The PDK used here is IHP SG13G2 with a modified .lib file: the timing, capacitance and power values were changed, while the .lef, .gds and wire RC files are unchanged. All results below are for the modified .lib, and differ from what the original PDK gives.

`config.mk`:
```
export PLATFORM = ihp-sg13g2
export DESIGN_NAME = settle_counter
export DESIGN_NICKNAME = d
export VERILOG_FILES = /design/src/rtl/gate_check_pkg.sv /design/src/rtl/settle_counter.sv
export SDC_FILE = /design/constraint.sdc
export NUM_CORES = 1
export LEC_CHECK = 0
export BUFFER_PORTS_ARGS = -buffer_cell sg13g2_buf_2
export CAP_MARGIN = 20
export CORE_AREA = 18 18 81 84
export CTS_CLUSTER_DIAMETER = 100
export DETAILED_ROUTE_END_ITERATION = 8
export DIE_AREA = 0 0 99 102
export LIB_FILES = /design/modified/sg13g2_stdcell_typ_1p20V_25C.lib
export PLACE_DENSITY = 0.53
export SYNTH_ARGS = -nofsm -noshare
export SYNTH_HDL_FRONTEND = slang
export SYNTH_SLANG_ARGS = --single-unit
```
`constraint.sdc`:
```
create_clock -name clk -period 0.97 [get_ports clk]
set_clock_uncertainty 0.15 [all_clocks]
set_input_delay 0.097 -clock clk [delete_from_list [all_inputs] [get_ports clk]]
set_output_delay 0.097 -clock clk [all_outputs]
set_load 0.05 [all_outputs]
```
`src/rtl/gate_check_pkg.sv`:
```
// Shared types and constants for the gate truth-table checker.
// No logic; latency and backpressure are not applicable.
package gate_check_pkg;

  typedef enum logic [2:0] {
    IDLE   = 3'd0,
    DRIVE  = 3'd1,
    SETTLE = 3'd2,
    SAMPLE = 3'd3,
    DONE   = 3'd4
  } state_t;

  // Bit i is the gate output for input vector i = {a,b}.
  localparam logic [3:0] TT_NOR  = 4'b0001;
  localparam logic [3:0] TT_NAND = 4'b0111;
  localparam logic [3:0] TT_AND  = 4'b1000;
  localparam logic [3:0] TT_OR   = 4'b1110;
  localparam logic [3:0] TT_XOR  = 4'b0110;
  localparam logic [3:0] TT_XNOR = 4'b1001;

  localparam int SETTLE_W = 8;

endpackage

```
`src/rtl/settle_counter.sv`:
```
// Loadable down-counter; expire is high while the count equals 1.
// Load takes effect next cycle; no backpressure.
module settle_counter
  import gate_check_pkg::*;
#(
  parameter int W = SETTLE_W
) (
  input  logic         clk,
  input  logic         rst,
  input  logic         load,
  input  logic [W-1:0] load_val,
  input  logic         dec,
  output logic         expire
);

  logic [W-1:0] count;

  always_ff @(posedge clk) begin
    if (rst) begin
      count <= '0;
    end else if (load) begin
      count <= load_val;
    end else if (dec && (count != '0)) begin
      count <= count - 1'b1;
    end
  end

  assign expire = (count == W'(1));

endmodule

```
`ihp-sg13g2_excerpts/config.mk`:
```
# Some lines of ihp-sg13g2/config.mk
# The design's config.mk overrides what is set with ?=.
export DONT_USE_CELLS += \
sg13g2_lgcp_1 \
sg13g2_sighold \
sg13g2_slgcp_1 \
sg13g2_dfrbp_2
export MIN_ROUTING_LAYER    ?= Metal2
export MAX_ROUTING_LAYER    ?= Metal5
```
`ihp-sg13g2_excerpts/tech.lef`:
```
# Some lines of ihp-sg13g2/lef/sg13g2_tech.lef
LAYER Metal2
  TYPE ROUTING ;
  DIRECTION VERTICAL ;
  PITCH 0.48 ;
  WIDTH 0.20 ;
END Metal2
LAYER Metal3
  TYPE ROUTING ;
  DIRECTION HORIZONTAL ;
  PITCH 0.42 ;
  WIDTH 0.20 ;
END Metal3
LAYER Metal4
  TYPE ROUTING ;
  DIRECTION VERTICAL ;
  PITCH 0.48 ;
  WIDTH 0.20 ;
END Metal4
LAYER Metal5
  TYPE ROUTING ;
  DIRECTION HORIZONTAL ;
  PITCH 0.42 ;
  WIDTH 0.20 ;
END Metal5
# Some lines of ihp-sg13g2/lef/sg13g2_stdcell.lef
SITE CoreSite
  CLASS CORE ;
  SIZE 0.48 BY 3.78 ;
END CoreSite
```
`ihp-sg13g2_excerpts/setRC.tcl`:
```
# Some lines of ihp-sg13g2/setRC.tcl
# kohm/um and pF/um, for estimates until the routed wires are extracted.
set_layer_rc -layer Metal2 -resistance 2.53519E-03 -capacitance 1.69121E-04
set_layer_rc -layer Metal3 -resistance 1.54329E-03 -capacitance 1.82832E-04
set_layer_rc -layer Metal4 -resistance 6.31424E-04 -capacitance 1.66454E-04
set_layer_rc -layer Metal5 -resistance 6.84051E-04 -capacitance 8.57431E-05
set_wire_rc -signal -resistance 2.07259E-03 -capacitance 1.73072E-04
set_wire_rc -clock -resistance 2.48603E-03 -capacitance 1.44812E-04
```
`ihp-sg13g2_excerpts/modified/cells.lib`:
```
/* Modified .lib (not the original IHP SG13G2 values) */
/* Excerpt of the modified library that the flow read. Cells: for some kinds of gate, the type with
   the most total area after synthesis of run 1. It also covers part of the worst setup path after
   synthesis of run 1. Some of that path's arcs have their delay table, with only the index points
   near the path's slews and loads. The other tables are samples, cut to their first index points.
   Other cells, attributes and tables are omitted. */
/* /design/modified/sg13g2_stdcell_typ_1p20V_25C.lib (modified) */
library (sg13g2_stdcell_typ_1p20V_25C) {
  delay_model : table_lookup;
  capacitive_load_unit (1,pf);
  leakage_power_unit : "1pW";
  time_unit : "1ns";
  voltage_unit : "1V";
  nom_voltage : 1.2;
  power_lut_template (POWER_7x7ds1) {
    variable_1 : input_transition_time;
    variable_2 : total_output_net_capacitance;
  }
  lu_table_template (TIMING_DELAY_7x7ds1) {
    variable_1 : input_net_transition;
    variable_2 : total_output_net_capacitance;
  }
  power_lut_template (passive_POWER_7x1ds1) {
    variable_1 : input_transition_time;
  }
  cell (sg13g2_a21oi_1) {
    area : 9.072;
    cell_leakage_power : 168.281;
    pin (Y) {
      direction : "output";
      function : "!((A1*A2)+B1)";
      timing () {
        related_pin : "A1";
        timing_sense : negative_unate;
        timing_type : combinational;
        cell_rise (TIMING_DELAY_7x7ds1) {
          index_1 ("0.0186, 0.0966");
          index_2 ("0.001, 0.0234, 0.039");
          values ( \
            "0.0375282, 0.142962, 0.214989", \
            "0.0581182, 0.16893, 0.241295" \
          );
        }
      }
      internal_power () {
        related_pin : "B1";
        rise_power (POWER_7x7ds1) {
          index_1 ("0.0186, 0.0966, 0.174");
          index_2 ("0.001, 0.0234, 0.039");
          values ( \
            "0.00271188, 0.00325296, 0.00320304", \
            "0.00264, 0.00295201, 0.00301009", \
            "0.00282622, 0.00285944, 0.0029314" \
          );
        }
      }
    }
    pin (A1) {
      direction : "input";
      capacitance : 0.00256183;
    }
    pin (A2) {
      direction : "input";
      capacitance : 0.00259207;
    }
    pin (B1) {
      direction : "input";
      capacitance : 0.00244655;
    }
  }
  cell (sg13g2_and2_1) {
    area : 9.072;
    cell_leakage_power : 209.167;
    pin (X) {
      direction : "output";
      function : "(A*B)";
      timing () {
        related_pin : "B";
        timing_sense : positive_unate;
        timing_type : combinational;
        cell_rise (TIMING_DELAY_7x7ds1) {
          index_1 ("0.0966, 0.174");
          index_2 ("0.039, 0.0648, 0.108");
          values ( \
            "0.221512, 0.295306, 0.418694", \
            "0.244515, 0.318444, 0.441652" \
          );
        }
      }
    }
    pin (A) {
      direction : "input";
      capacitance : 0.00211032;
    }
    pin (B) {
      direction : "input";
      capacitance : 0.00210498;
    }
  }
  cell (sg13g2_dfrbpq_1) {
    area : 48.9888;
    cell_leakage_power : 801.51;
    pin (Q) {
      direction : "output";
      function : "IQ";
      timing () {
        related_pin : "CLK";
        timing_sense : non_unate;
        timing_type : rising_edge;
        cell_fall (TIMING_DELAY_7x7ds1) {
          index_1 ("0.0186, 0.0966");
          index_2 ("0.001, 0.0234");
          values ( \
            "0.100285, 0.135927", \
            "0.124731, 0.160454" \
          );
        }
      }
    }
    pin (CLK) {
      direction : "input";
      capacitance : 0.00312974;
      internal_power () {
        rise_power (passive_POWER_7x1ds1) {
          index_1 ("0.0186, 0.0966");
          values ( \
            "0.0134771, 0.0130058" \
          );
        }
      }
    }
    pin (D) {
      direction : "input";
      capacitance : 0.00160417;
    }
    pin (RESET_B) {
      direction : "input";
      capacitance : 0.00574793;
    }
    ff (IQ,IQN) {
      clear : "RESET_B'";
      clocked_on : "CLK";
      next_state : "D";
    }
  }
  cell (sg13g2_inv_1) {
    area : 5.4432;
    cell_leakage_power : 111.516;
    pin (Y) {
      direction : "output";
      function : "!(A)";
      timing () {
        related_pin : "A";
        timing_sense : negative_unate;
        timing_type : combinational;
        cell_rise (TIMING_DELAY_7x7ds1) {
          index_1 ("0.0186, 0.0966");
          index_2 ("0.001, 0.0234");
          values ( \
            "0.0242663, 0.100178", \
            "0.0470034, 0.150307" \
          );
        }
      }
    }
    pin (A) {
      direction : "input";
      capacitance : 0.00309685;
    }
  }
  cell (sg13g2_mux2_1) {
    area : 18.144;
    cell_leakage_power : 278.363;
    pin (X) {
      direction : "output";
      function : "(!S*A0)+(S*A1)";
      timing () {
        related_pin : "A0";
        timing_sense : positive_unate;
        timing_type : combinational;
        cell_rise (TIMING_DELAY_7x7ds1) {
          index_1 ("0.0186, 0.0966, 0.174");
          index_2 ("0.001, 0.0234, 0.039");
          values ( \
            "0.0824283, 0.156109, 0.202423", \
            "0.119481, 0.193509, 0.239924", \
            "0.144695, 0.219655, 0.266219" \
          );
        }
      }
    }
    pin (A0) {
      direction : "input";
      capacitance : 0.00300299;
    }
    pin (A1) {
      direction : "input";
      capacitance : 0.00311538;
    }
    pin (S) {
      direction : "input";
      capacitance : 0.00545433;
    }
  }
  cell (sg13g2_nand2_1) {
    area : 7.2576;
    cell_leakage_power : 92.62;
    pin (Y) {
      direction : "output";
      function : "!(A*B)";
      timing () {
        related_pin : "A";
        timing_sense : negative_unate;
        timing_type : combinational;
        cell_rise (TIMING_DELAY_7x7ds1) {
          index_1 ("0.0186, 0.0966, 0.174");
          index_2 ("0.001, 0.0234");
          values ( \
            "0.0222636, 0.0851231", \
            "0.0428315, 0.126923", \
            "0.0530957, 0.160042" \
          );
        }
      }
    }
    pin (A) {
      direction : "input";
      capacitance : 0.00305909;
    }
    pin (B) {
      direction : "input";
      capacitance : 0.00315681;
    }
  }
  cell (sg13g2_nor2_1) {
    area : 7.2576;
    cell_leakage_power : 141.799;
    pin (Y) {
      direction : "output";
      function : "!(A+B)";
    }
    pin (A) {
      direction : "input";
      capacitance : 0.00249336;
    }
    pin (B) {
      direction : "input";
      capacitance : 0.00239363;
    }
  }
  cell (sg13g2_nor3_1) {
    area : 9.072;
    pin (Y) {
      direction : "output";
      function : "!(A+B+C)";
      timing () {
        related_pin : "C";
        timing_sense : negative_unate;
        timing_type : combinational;
        cell_rise (TIMING_DELAY_7x7ds1) {
          index_1 ("0.0186, 0.0966");
          index_2 ("0.001, 0.0234");
          values ( \
            "0.0637652, 0.296847", \
            "0.0927165, 0.330971" \
          );
        }
      }
    }
    pin (A) {
      direction : "input";
      capacitance : 0.002469;
    }
    pin (B) {
      direction : "input";
      capacitance : 0.00247825;
    }
    pin (C) {
      direction : "input";
      capacitance : 0.00237698;
    }
  }
  cell (sg13g2_o21ai_1) {
    area : 9.072;
    cell_leakage_power : 235.55;
    pin (Y) {
      direction : "output";
      function : "!((A1+A2)*B1)";
      timing () {
        related_pin : "A1";
        timing_sense : negative_unate;
        timing_type : combinational;
        cell_rise (TIMING_DELAY_7x7ds1) {
          index_1 ("0.0186, 0.0966");
          index_2 ("0.001, 0.0234");
          values ( \
            "0.0581521, 0.194555", \
            "0.082953, 0.222748" \
          );
        }
      }
      internal_power () {
        related_pin : "B1";
        rise_power (POWER_7x7ds1) {
          index_1 ("0.0186, 0.0966, 0.174");
          index_2 ("0.001, 0.0234, 0.039");
          values ( \
            "0.0025029, 0.00326191, 0.00325064", \
            "0.00227624, 0.00291308, 0.00297067", \
            "0.00249538, 0.00269929, 0.00290081" \
          );
        }
      }
    }
    pin (A1) {
      direction : "input";
      capacitance : 0.00357384;
    }
    pin (A2) {
      direction : "input";
      capacitance : 0.00354104;
    }
    pin (B1) {
      direction : "input";
      capacitance : 0.00340221;
    }
  }
  cell (sg13g2_or3_1) {
    area : 12.7008;
    cell_leakage_power : 169.473;
    pin (X) {
      direction : "output";
      function : "(A+B+C)";
    }
    pin (A) {
      direction : "input";
      capacitance : 0.0028796;
    }
    pin (B) {
      direction : "input";
      capacitance : 0.00280567;
    }
    pin (C) {
      direction : "input";
      capacitance : 0.00266742;
    }
  }
  cell (sg13g2_or4_1) {
    area : 14.5152;
    pin (X) {
      direction : "output";
      function : "(A+B+C+D)";
      timing () {
        related_pin : "A";
        timing_sense : positive_unate;
        timing_type : combinational;
        cell_fall (TIMING_DELAY_7x7ds1) {
          index_1 ("0.0186, 0.0966, 0.174");
          index_2 ("0.001, 0.0234, 0.039");
          values ( \
            "0.130427, 0.191304, 0.220048", \
            "0.148757, 0.209619, 0.238867", \
            "0.161979, 0.22328, 0.252281" \
          );
        }
      }
    }
    pin (A) {
      direction : "input";
      capacitance : 0.00287251;
    }
    pin (B) {
      direction : "input";
      capacitance : 0.00277184;
    }
    pin (C) {
      direction : "input";
      capacitance : 0.00273547;
    }
    pin (D) {
      direction : "input";
      capacitance : 0.00264434;
    }
  }
  cell (sg13g2_tiehi) {
    area : 7.2576;
    cell_leakage_power : 116.132;
    pin (L_HI) {
      direction : "output";
      function : "1";
    }
  }
}
```
Results with the modified .lib:
# After elaboration in Yosys (flattened, before gate mapping)
# Index checks and enable logic that the tools add are counted.
# totals
ff_bits,8
rom_bits,0
out_inout_bits,1
memories,0
latch_bits,0
mem_bits_rw,0
# op_classes
n_eq_ne,1
addsub,1
reduce_logical,3
shifts,0
order_cmp,0
bitwise,0
mul,0
div_mod_pow,0
mux,2
# op_table
op,n
two-way mux 8 bit,2
"equality test 8 x 1 -> 1 bit, second input constant",1
nonzero test 8 bit,1
"subtractor 8 x 1 -> 8 bit, second input constant",1
nonzero test 2 bit,1
logical AND 1 bit,1

# Logic depth before layout (Yosys ltp)
# Gate-level depths: netlist of run 1.
# logic_depth
depth_word,4
mapped_depth,4

# Worst setup path before layout of run 1
# OpenSTA, ideal clock, no wires.
# synth_timing
kind,register to output
from,reg count[4]
to,out expire
t_arrival_ps,701
slack_ps,22
required_time_ps,723
n_path_buf,0
path_stages_with_launch,4
cell_sequence,dfrbpq_1 -> or4_1 -> nor3_1 -> and2_1
# synth_between
elab_chain_cells,1
# synth_lines
item,line_no,text
start: declaration,settle_counter.sv:16,logic [W-1:0] count;
start signal: assignment,settle_counter.sv:22,count <= load_val;
start signal: assignment,settle_counter.sv:24,count <= count - 1'b1;
equality test 8 x 1 -> 1 bit,settle_counter.sv:28,assign expire = (count == W'(1));
end: declaration,settle_counter.sv:13,output logic expire
# No other way between the ends.

# Worst setup path after layout of run 1
# layout_timing
from,reg count[5]
to,out expire
# The elaborated chain is that of the path after synthesis.

# Use of the excerpt's cells after synthesis of run 1
# synth_cells_by_type
cell_type,n,total_area_um2
dfrbpq_1,8,391.9
a21oi_1,6,54.4
o21ai_1,5,45.4
nand2_1,6,43.5
inv_1,7,38.1
mux2_1,2,36.3
nor2_1,5,36.3
nor3_1,4,36.3
or3_1,2,25.4
or4_1,1,14.5
and2_1,1,9.1
tiehi,1,7.3
types not in the excerpt (11),14,179.6
all cells,62,918.0

# Slew, load and delay along the worst setup path after synthesis of run 1
# OpenSTA, ideal clock, no wires.
# synth_path_start
kind,register to output
launch_clk_at_ns,0.0000
# synth_arcs
cell_type,pins,edges,input_slew_ns,fanout,output_load_pF,cell_delay_ns
dfrbpq_1,CLK -> Q,rise -> fall,0.0000,5,0.0184,0.1220
or4_1,A -> X,fall -> fall,0.0418,4,0.0118,0.1652
nor3_1,C -> Y,fall -> rise,0.0491,3,0.0075,0.1432
and2_1,B -> X,rise -> rise,0.1568,1,0.0500,0.2709
# synth_capture
t_arrival_ns,0.7014
required_time_ns,0.7230
slack_ns,0.0216

Results with the modified .lib:
==> results of run 1 <==
placed cells by master, fill, tap and decap left out, types with 2 or more instances in the layout:
master and n:
a21o_1 2, a21oi_1 6, a221oi_1 2, buf_1 7, buf_2 15, dfrbpq_1 8, dlygate4sd3_1 9, inv_1 7
mux2_1 2, nand2_1 5, nand4_1 2, nor2_1 5, nor3_1 3, o21ai_1 5, or3_1 2, tiehi 8
cells by family (layout without fill, tap and decap cells):
kind of cell | count (synthesis) | in the layout | share of synthesized area
buffers and inverters | 7 | 39 | 0.0415
AND/OR/NAND/NOR | 27 | 27 | 0.289
AO/OA/AOI/OAI | 17 | 17 | 0.196
multiplexers | 2 | 2 | 0.0395
other | 1 | 8 | 0.00791
flip-flops | 8 | 8 | 0.427
Yosys cell counts:
cell / count
nand4_1: 2
dfrbpq_1: 8
or4_1: 1
a21oi_1: 6
a21o_1: 2
or2_1: 1
a21oi_2: 1
tiehi: 1
mux2_1: 2
a221oi_1: 2
a22oi_1: 1
or3_1: 2
o21ai_1: 5
nor3_1: 4
nor2_1: 5
inv_1: 7
nand2_1: 6
and2_1: 1
nor4_1: 1
nand2b_2: 1
nor2b_2: 1
nor4_2: 1
nand2b_1: 1
through the flow:
step	area [um^2]	power, mW	hold WS [ns]	setup slack (ns)	setup TNS, ns
6_report	1340	0.942	0.0141	0.0181	0
2_1_floorplan	969	0.708	-0.0161	0.0216	0
4_1_cts	1330	0.944	0.0195	0.00174	0
3_3_place_gp	1140	0.763	0.0490	0.0830	0
3_5_place_dp	1140	0.765	0.0529	0.0798	0
5_1_grt	1340	0.980	0.0244	-0.0198	-0.0198
repair_timing:
item | CTS | global route
cloned | 0 | 0
endpoints found under the hold margin | 7 | 0
endpoints found under the setup margin | 1 | 3
pin swaps | 0 | 1
gates resized for setup | 3 | 3
hold buffers | 9 | 0
critical path, delay by kind of cell, from the launching register on:
kind                   cells  cell delay (ns)
flip-flops                 1             0.13
buffers and inverters      2             0.13
AND/OR/NAND/NOR            3             0.35
worst max path at each step:
stage / startpoint / end / slack [ns] / cells after the start
2_1_floorplan: count[4]$_SDFFE_PP0P_ / expire / 0.02 / 3
3_3_place_gp: count[0]$_SDFFE_PP0P_ / count[5]$_SDFFE_PP0P_ / 0.08 / 4
3_5_place_dp: count[5]$_SDFFE_PP0P_ / expire / 0.08 / 5
4_1_cts: count[5]$_SDFFE_PP0P_ / expire / 0.002 / 5
5_1_grt: count[5]$_SDFFE_PP0P_ / expire / -0.02 / 5
6_report: count[5]$_SDFFE_PP0P_ / expire / 0.02 / 5
area by class of cell:
| class | count | area [um^2] |
|---|---|---|
| Clock buffer | 3 | 27.2 |
| Fill cell | 284 | 2670 |
| Inverter | 7 | 38.1 |
| Multi-Input combinational cell | 46 | 494 |
| Sequential cell | 8 | 392 |
| Tie cell | 8 | 58.1 |
| Timing Repair Buffer | 29 | 330 |
report_power, final:
part	switching [mW]	total, mW	internal [mW]
clock network	0.0771	0.149	0.0714
logic	0.0717	0.199	0.127
registers	0.0145	0.594	0.580
routing by layer:
metal	routed length (um)	GRT usage
Metal5	0	0
Metal2	989	0.0766
Metal3	732	0.0379
Metal4	64	0
==> flow_summary.ini, run 1 <==
[outcome]
status = finished clean

[synthesis]
yosysWarnings = 1
synthDominantCellAreaShare = 0.427
ys_ff_latch = 8
postSynthAreaPerCell_um2 = 14.8
synth.yosys.seq_area_share = 0.427
ys_types = 23
synth_area_um2 = 918
ys_top_cells_by_area = dfrbpq_1 (43%), a21oi_1 (5.9%), o21ai_1 (4.9%), nand2_1 (4.7%), inv_1 (4.2%)
synth_cells = 62
synth_top_area_cell = dfrbpq_1

[clock_network]
cts_tree = done
htree_levels = 1
cts_sinks = 8
clk_pin_slew_worst_paths_ns = 0.04
postCtsSetupRepairBufs = 0
numCtsBuffers = 3
clock_path_buffers = 2
clockRootBuffer = buf_2
clk_latency_ns = 0.10

[setup_path]
rr_worst_depth = 4
rr_endpoint = count[5]$_SDFFE_PP0P_
max_stage_delay_ns = 0.15
start_kind = flop
worstPathArrival_ns = 0.70
cp_slowest_cell = or4_1
r2r_start = count[1]$_SDFFE_PP0P_
cp.required_ns = 0.72
worstPathMaxFanout = 4
worst-setup-path-type = flop to primary output
r2r_slack_ns = 0.07
path_cells = or4_1, nor3_2, buf_2, and2_2, buf_8
cp-end-kind = primary output

[worst_hold_path]
hold_end = count[2]$_SDFFE_PP0P_
min_from = load_val[2]
worstHoldPathType = input port to flop
whs_path_depth = 3

[cells_and_area]
fin_util = 0.334
antenna_cells = 0
regMostFlops = count
area_growth_pct = 45.9
drive_gt1_frac = 0.228
nets = 115
instances_no_fill = 101
largest_register_ffs = 8
top_regs = count x8

[floorplanning]
start_util = 0.229
well_tap_count = 0
dieArea_um2 = 10100
num_rows = 17
die_h_um = 102
core_um2 = 4010
die_x_um = 99
pin_count = 13

[sta]
rsz0062_at_grt = yes
final_max_slew_viol_count = 0
final-hold-violation-count = 0
setup_violations = 0
slew_headroom = 0.932
worstMarginPinSlew_ns = 0.170
drv_fanout = 0
period_share = 0.981
period_minus_slack_ns = 0.952
clock.fmax_mhz = 1050

[routing]
vias = 519
finalWirelength_um = 1790
drt_iter0_drc = 70
post_drt_wl_per_cell_um = 17.7
antenna_left = 0
remaining_drc_errors = 0
vias_per_cell = 5.14
drt-pass1-iter-count = 2

[grt]
grt_pass1_vias = 537
grt_pass1_wl_um = 3030
antenna_found_initial = 0
globalRouteOverflowTotal = 0
grt_usage = 0.0276
grt_start_max_net_pins = 9

[place]
place.gp.congestion = 0.476
port_buffers = 12
dp_cells = 89
dp_hpwl_um = 1470

[run]
drv_cap = 0

[power_and_ir_drop]
powerDensity_nw_per_um2 = 704
leakagePower_nw = 333
peakVddDrop_uv = 4080
Note: power is estimated with default switching activity, not from simulation.
==> inputs of run 2 (changes only) <==
RECOVER_POWER = 100   (was default)
Results with the modified .lib:
==> flow_summary.ini, run 2 (synthesis results as in run 1) <==
[routing]
post_drt_wl_per_cell_um = 17.7
remaining_drc_errors = 0
vias_per_cell = 5.14
drt_iter0_drc = 53
vias = 519
antenna_left = 0
drt-pass1-iter-count = 2
finalWirelength_um = 1790

[setup_path]
worst-setup-path-type = flop to primary output
cp.required_ns = 0.72
worstPathMaxFanout = 4
start_kind = flop
r2r_start = count[1]$_SDFFE_PP0P_
rr_endpoint = count[5]$_SDFFE_PP0P_
max_stage_delay_ns = 0.15
path_cells = or4_1, nor3_2, buf_2, and2_2, buf_8
cp-end-kind = primary output
worstPathArrival_ns = 0.70
rr_worst_depth = 4
r2r_slack_ns = 0.07
cp_slowest_cell = or4_1

[power_and_ir_drop]
powerDensity_nw_per_um2 = 704
fin_total_pwr_uw = 942
leakagePower_nw = 333
peakVddDrop_uv = 4070

[floorplanning]
num_rows = 17
core_um2 = 4010
die_x_um = 99
pin_count = 13
die_h_um = 102
well_tap_count = 0
start_util = 0.229
dieArea_um2 = 10100

[worst_hold_path]
worstHoldPathType = input port to flop
whs_path_depth = 3
min_from = load_val[2]
hold_end = count[2]$_SDFFE_PP0P_

[sta]
setup_violations = 0
worstMarginPinSlew_ns = 0.170
slew_headroom = 0.932
rsz0062_at_grt = yes
period_minus_slack_ns = 0.952
period_share = 0.981
final_max_slew_viol_count = 0
clock.fmax_mhz = 1050
final-hold-violation-count = 0
whs_ns = 0.0142
drv_fanout = 0

[clock_network]
cts_tree = done
cts_sinks = 8
clk_pin_slew_worst_paths_ns = 0.04
numCtsBuffers = 3
clk_latency_ns = 0.10
clock_path_buffers = 2
htree_levels = 1
postCtsSetupRepairBufs = 0
clockRootBuffer = buf_2

[place]
port_buffers = 12
dp_hpwl_um = 1470
dp_cells = 89
dpl-instance-area_um2 = 1140
place.gp.congestion = 0.476

[cells_and_area]
final_cell_mix = buf_2 (14), dlygate4sd3_1 (9), dfrbpq_1 (8), tiehi (8), buf_1 (8)
fillers = 283
antenna_cells = 0
top_regs = count x8
instances_no_fill = 101
drive_gt1_frac = 0.218
area_growth_pct = 45.7
nets = 115
layout_commonest_cell = buf_2
largest_register_ffs = 8
regMostFlops = count
stdcell_area_um2 = 1340

[grt]
antenna_found_initial = 0
globalRouteOverflowTotal = 0
grt_usage = 0.0276
grt_pass1_wl_um = 3030
grt_pass1_vias = 537
grt_start_max_net_pins = 9

[outcome]
status = finished clean

[run]
drv_cap = 0
run 2: repair_timing:
item | CTS | global route
pin swaps | 0 | 1
hold endpoints to repair | 7 | 0
setup endpoints to repair | 1 | 3
hold buffers | 9 | 0
gates resized for setup | 3 | 3
run 2: worst max-delay path by stage:
| stage | start | to | slack [ns] | cells past startpoint |
|---|---|---|---|---|
| final | count[5]$_SDFFE_PP0P_ | expire | 0.02 | 5 |
| after global placement | count[0]$_SDFFE_PP0P_ | count[5]$_SDFFE_PP0P_ | 0.08 | 4 |
| after detailed placement | count[5]$_SDFFE_PP0P_ | expire | 0.08 | 5 |
| after CTS | count[5]$_SDFFE_PP0P_ | expire | 0.002 | 5 |
| after floorplan | count[4]$_SDFFE_PP0P_ | expire | 0.02 | 3 |
| after global routing | count[5]$_SDFFE_PP0P_ | expire | -0.02 | 5 |
run 2: where the power goes:
| group | internal [mW] | switching, mW |
|---|---|---|
| Clock | 0.0714 | 0.0770 |
| Combinational | 0.127 | 0.0717 |
| Sequential | 0.580 | 0.0145 |
run 2: stage by stage:
stage / setup TNS, ns / utilization / setup slack [ns]
final: 0 / 0.333 / 0.0182
after global routing: -0.0286 / 0.333 / -0.0198
after CTS: 0 / 0.332 / 0.00174
after detailed placement: 0 / 0.283 / 0.0798
after global placement: 0 / 0.283 / 0.0830
after floorplan: 0 / - / 0.0216
run 2: critical path, delay by kind of cell (launching register included):
kind	cells	cell delay, ns
buf+inv	2	0.13
flops	1	0.13
simple gates	3	0.35
run 2: final cells by class:
type	instances	area (um^2)	area share
repair buffers	29	328	0.246
tie cells	8	58.1	0.0434
clock buffers	3	27.2	0.0204
flip-flops and latches	8	392	0.293
inverters	7	38.1	0.0285
multi-input cells	46	494	0.369
run 2: routing by layer:
| metal | GRT usage | share of wire | wire (um) |
|---|---|---|---|
| Metal2 | 0.0766 | 0.55 | 993 |
| Metal3 | 0.0379 | 0.41 | 731 |
| Metal4 | 0 | 0.036 | 65 |
| Metal5 | 0 | 0 | 0 |
==> inputs of run 3 (changes only) <==
CELL_PAD_IN_SITES_DETAIL_PLACEMENT = 1   (was default)
CELL_PAD_IN_SITES_GLOBAL_PLACEMENT = 1   (was default)
PLACE_DENSITY = 0.62   (was 0.53)
Results with the modified .lib:
==> flow_summary.ini, run 3 (synthesis results as in run 1) <==
[outcome]
status = finished clean

[setup_path]
worst-setup-path-type = flop to primary output
path_cells = or4_1, nor3_2, and2_1, buf_4
worstPathArrival_ns = 0.70
cp_top_family = simple AND/OR/NAND/NOR gates
worstPathMaxFanout = 5
cp-end-kind = primary output
cp_slowest_cell = or4_1
cp.required_ns = 0.72
crit_buf_inv = 1
max_stage_delay_ns = 0.16
start_kind = flop

[routing]
drt_iter0_drc = 48
antenna_left = 0
dr_wl_metal3_um = 794
metal2_length_um = 1370
remaining_drc_errors = 0
post_drt_wl_per_cell_um = 21.3
finalWirelength_um = 2170
vias = 551
vias_per_cell = 5.40
route.metal4.wl_um = 7
drt-pass1-iter-count = 4

[power_and_ir_drop]
intPower_uw = 780
powerDensity_nw_per_um2 = 718
fin_total_pwr_uw = 962
peakVddDrop_uv = 2310
power.switching_uw = 182
switching_share = 0.190
leakagePower_nw = 317
p_seq_frac = 0.620
p_comb_frac = 0.212
pwr-share-clk = 0.168

[cells_and_area]
layout_commonest_cell = buf_2
final_cell_mix = buf_2 (14), dlygate4sd3_1 (9), buf_1 (9), tiehi (8)
largest_register_ffs = 8
regMostFlops = count
fin_util = 0.334
top_regs = count x8
antenna_cells = 0
area_growth_pct = 46.0
fillers = 306
nets = 116
drive_gt1_frac = 0.225

[floorplanning]
dieArea_um2 = 10100
core_um2 = 4010
start_util = 0.229
well_tap_count = 0
num_rows = 17
pin_count = 13
die_h_um = 102
die_x_um = 99

[grt]
global_route.usage.metal3 = 0.0438
globalRouteOverflowTotal = 0
metal2_usage = 0.0936
grt_pass1_wl_um = 3560
top_usage_layer = Metal2
grt_pass1_vias = 593
grt_start_max_net_pins = 9
metal4_usage = 0
antenna_found_initial = 0
grt_usage = 0.0331

[clock_network]
cts_sinks = 8
cts_tree = done
clk_pin_slew_worst_paths_ns = 0.04
clock_path_buffers = 2
htree_levels = 1
numCtsBuffers = 3
clk_latency_ns = 0.11
clockRootBuffer = buf_2

[run]
drv_cap = 0

[sta]
setup_violations = 0
final-hold-violation-count = 0
drv_fanout = 0
clock.fmax_mhz = 1060
setup_ws_ns = 0.0242
slew_headroom = 0.931
rsz0062_at_grt = yes
whs_ns = 0.00833
period_share = 0.975
final_max_slew_viol_count = 0
period_minus_slack_ns = 0.946
worstMarginPinSlew_ns = 0.174

[place]
port_buffers = 12
dp_hpwl_um = 1710
pre_cts_ws_ns = 0.0458
place.gp.congestion = 0.452

[worst_hold_path]
worstHoldPathType = input port to flop
-- run 3: cell count changes in the layout (fill, tap and decap cells not counted), sizes merged --
cell,change
buf,+1
-- run 3: cell type report --
| class | count | area, um^2 | area share |
|---|---|---|---|
| Sequential cell | 8 | 394 | 0.294 |
| Tie cell | 8 | 58.1 | 0.0433 |
| Multi-Input combinational cell | 46 | 497 | 0.371 |
| Inverter | 7 | 38.1 | 0.0284 |
| Clock buffer | 3 | 27.2 | 0.0203 |
| Timing Repair Buffer | 30 | 327 | 0.244 |
-- run 3: through the flow --
| stage | setup TNS (ns) | std cells | area (um^2) |
|---|---|---|---|
| after floorplan | 0 | 69 | 969 |
| after global routing | -0.0366 | 102 | 1340 |
| after detailed placement | 0 | 89 | 1140 |
| final | 0 | 102 | 1340 |
| after CTS | 0 | 101 | 1320 |
| after global placement | 0 | 89 | 1140 |
-- run 3: worst paths after layout --
check / start / to / slack (ns) / depth (start not counted)
setup / recovery: count[4]$_SDFFE_PP0P_ / expire / 0.02 / 4
hold / removal: load_val[3] / count[3]$_SDFFE_PP0P_ / 0.008 / 3
setup reg to reg: count[0]$_SDFFE_PP0P_ / count[5]$_SDFFE_PP0P_ / 0.04 / 4
hold reg to reg: count[2]$_SDFFE_PP0P_ / count[2]$_SDFFE_PP0P_ / 0.09 / 2
-- run 3: timing repair --
| action | in CTS | in global routing |
|---|---|---|
| gates resized for setup | 1 | 4 |
| setup endpoints to repair | 1 | 5 |
| pin swaps | 0 | 2 |
| hold buffers | 9 | 0 |
| setup buffers | 0 | 1 |
| endpoints found under the hold margin | 8 | 0 |
-- run 3: worst min-delay path, stage by stage --
cell and delay, ns:
buf_2 0.04, inv_1 0.03, a221oi_1 0.07
-- run 3: metal layers --
layer,part of all wire,vias up
Metal5,0,-
Metal4,0.0032,0
Metal3,0.37,2
Metal2,0.63,249
Metal1,-,300
-- run 3: power groups by stage --
stage,logic (mW),registers (mW),clock network (mW)
2_1_floorplan,0.113,0.596,0
3_3_place_gp,0.165,0.600,0
3_5_place_dp,0.168,0.601,0
4_1_cts,0.197,0.596,0.162
5_1_grt,0.222,0.599,0.174
6_report,0.204,0.597,0.162
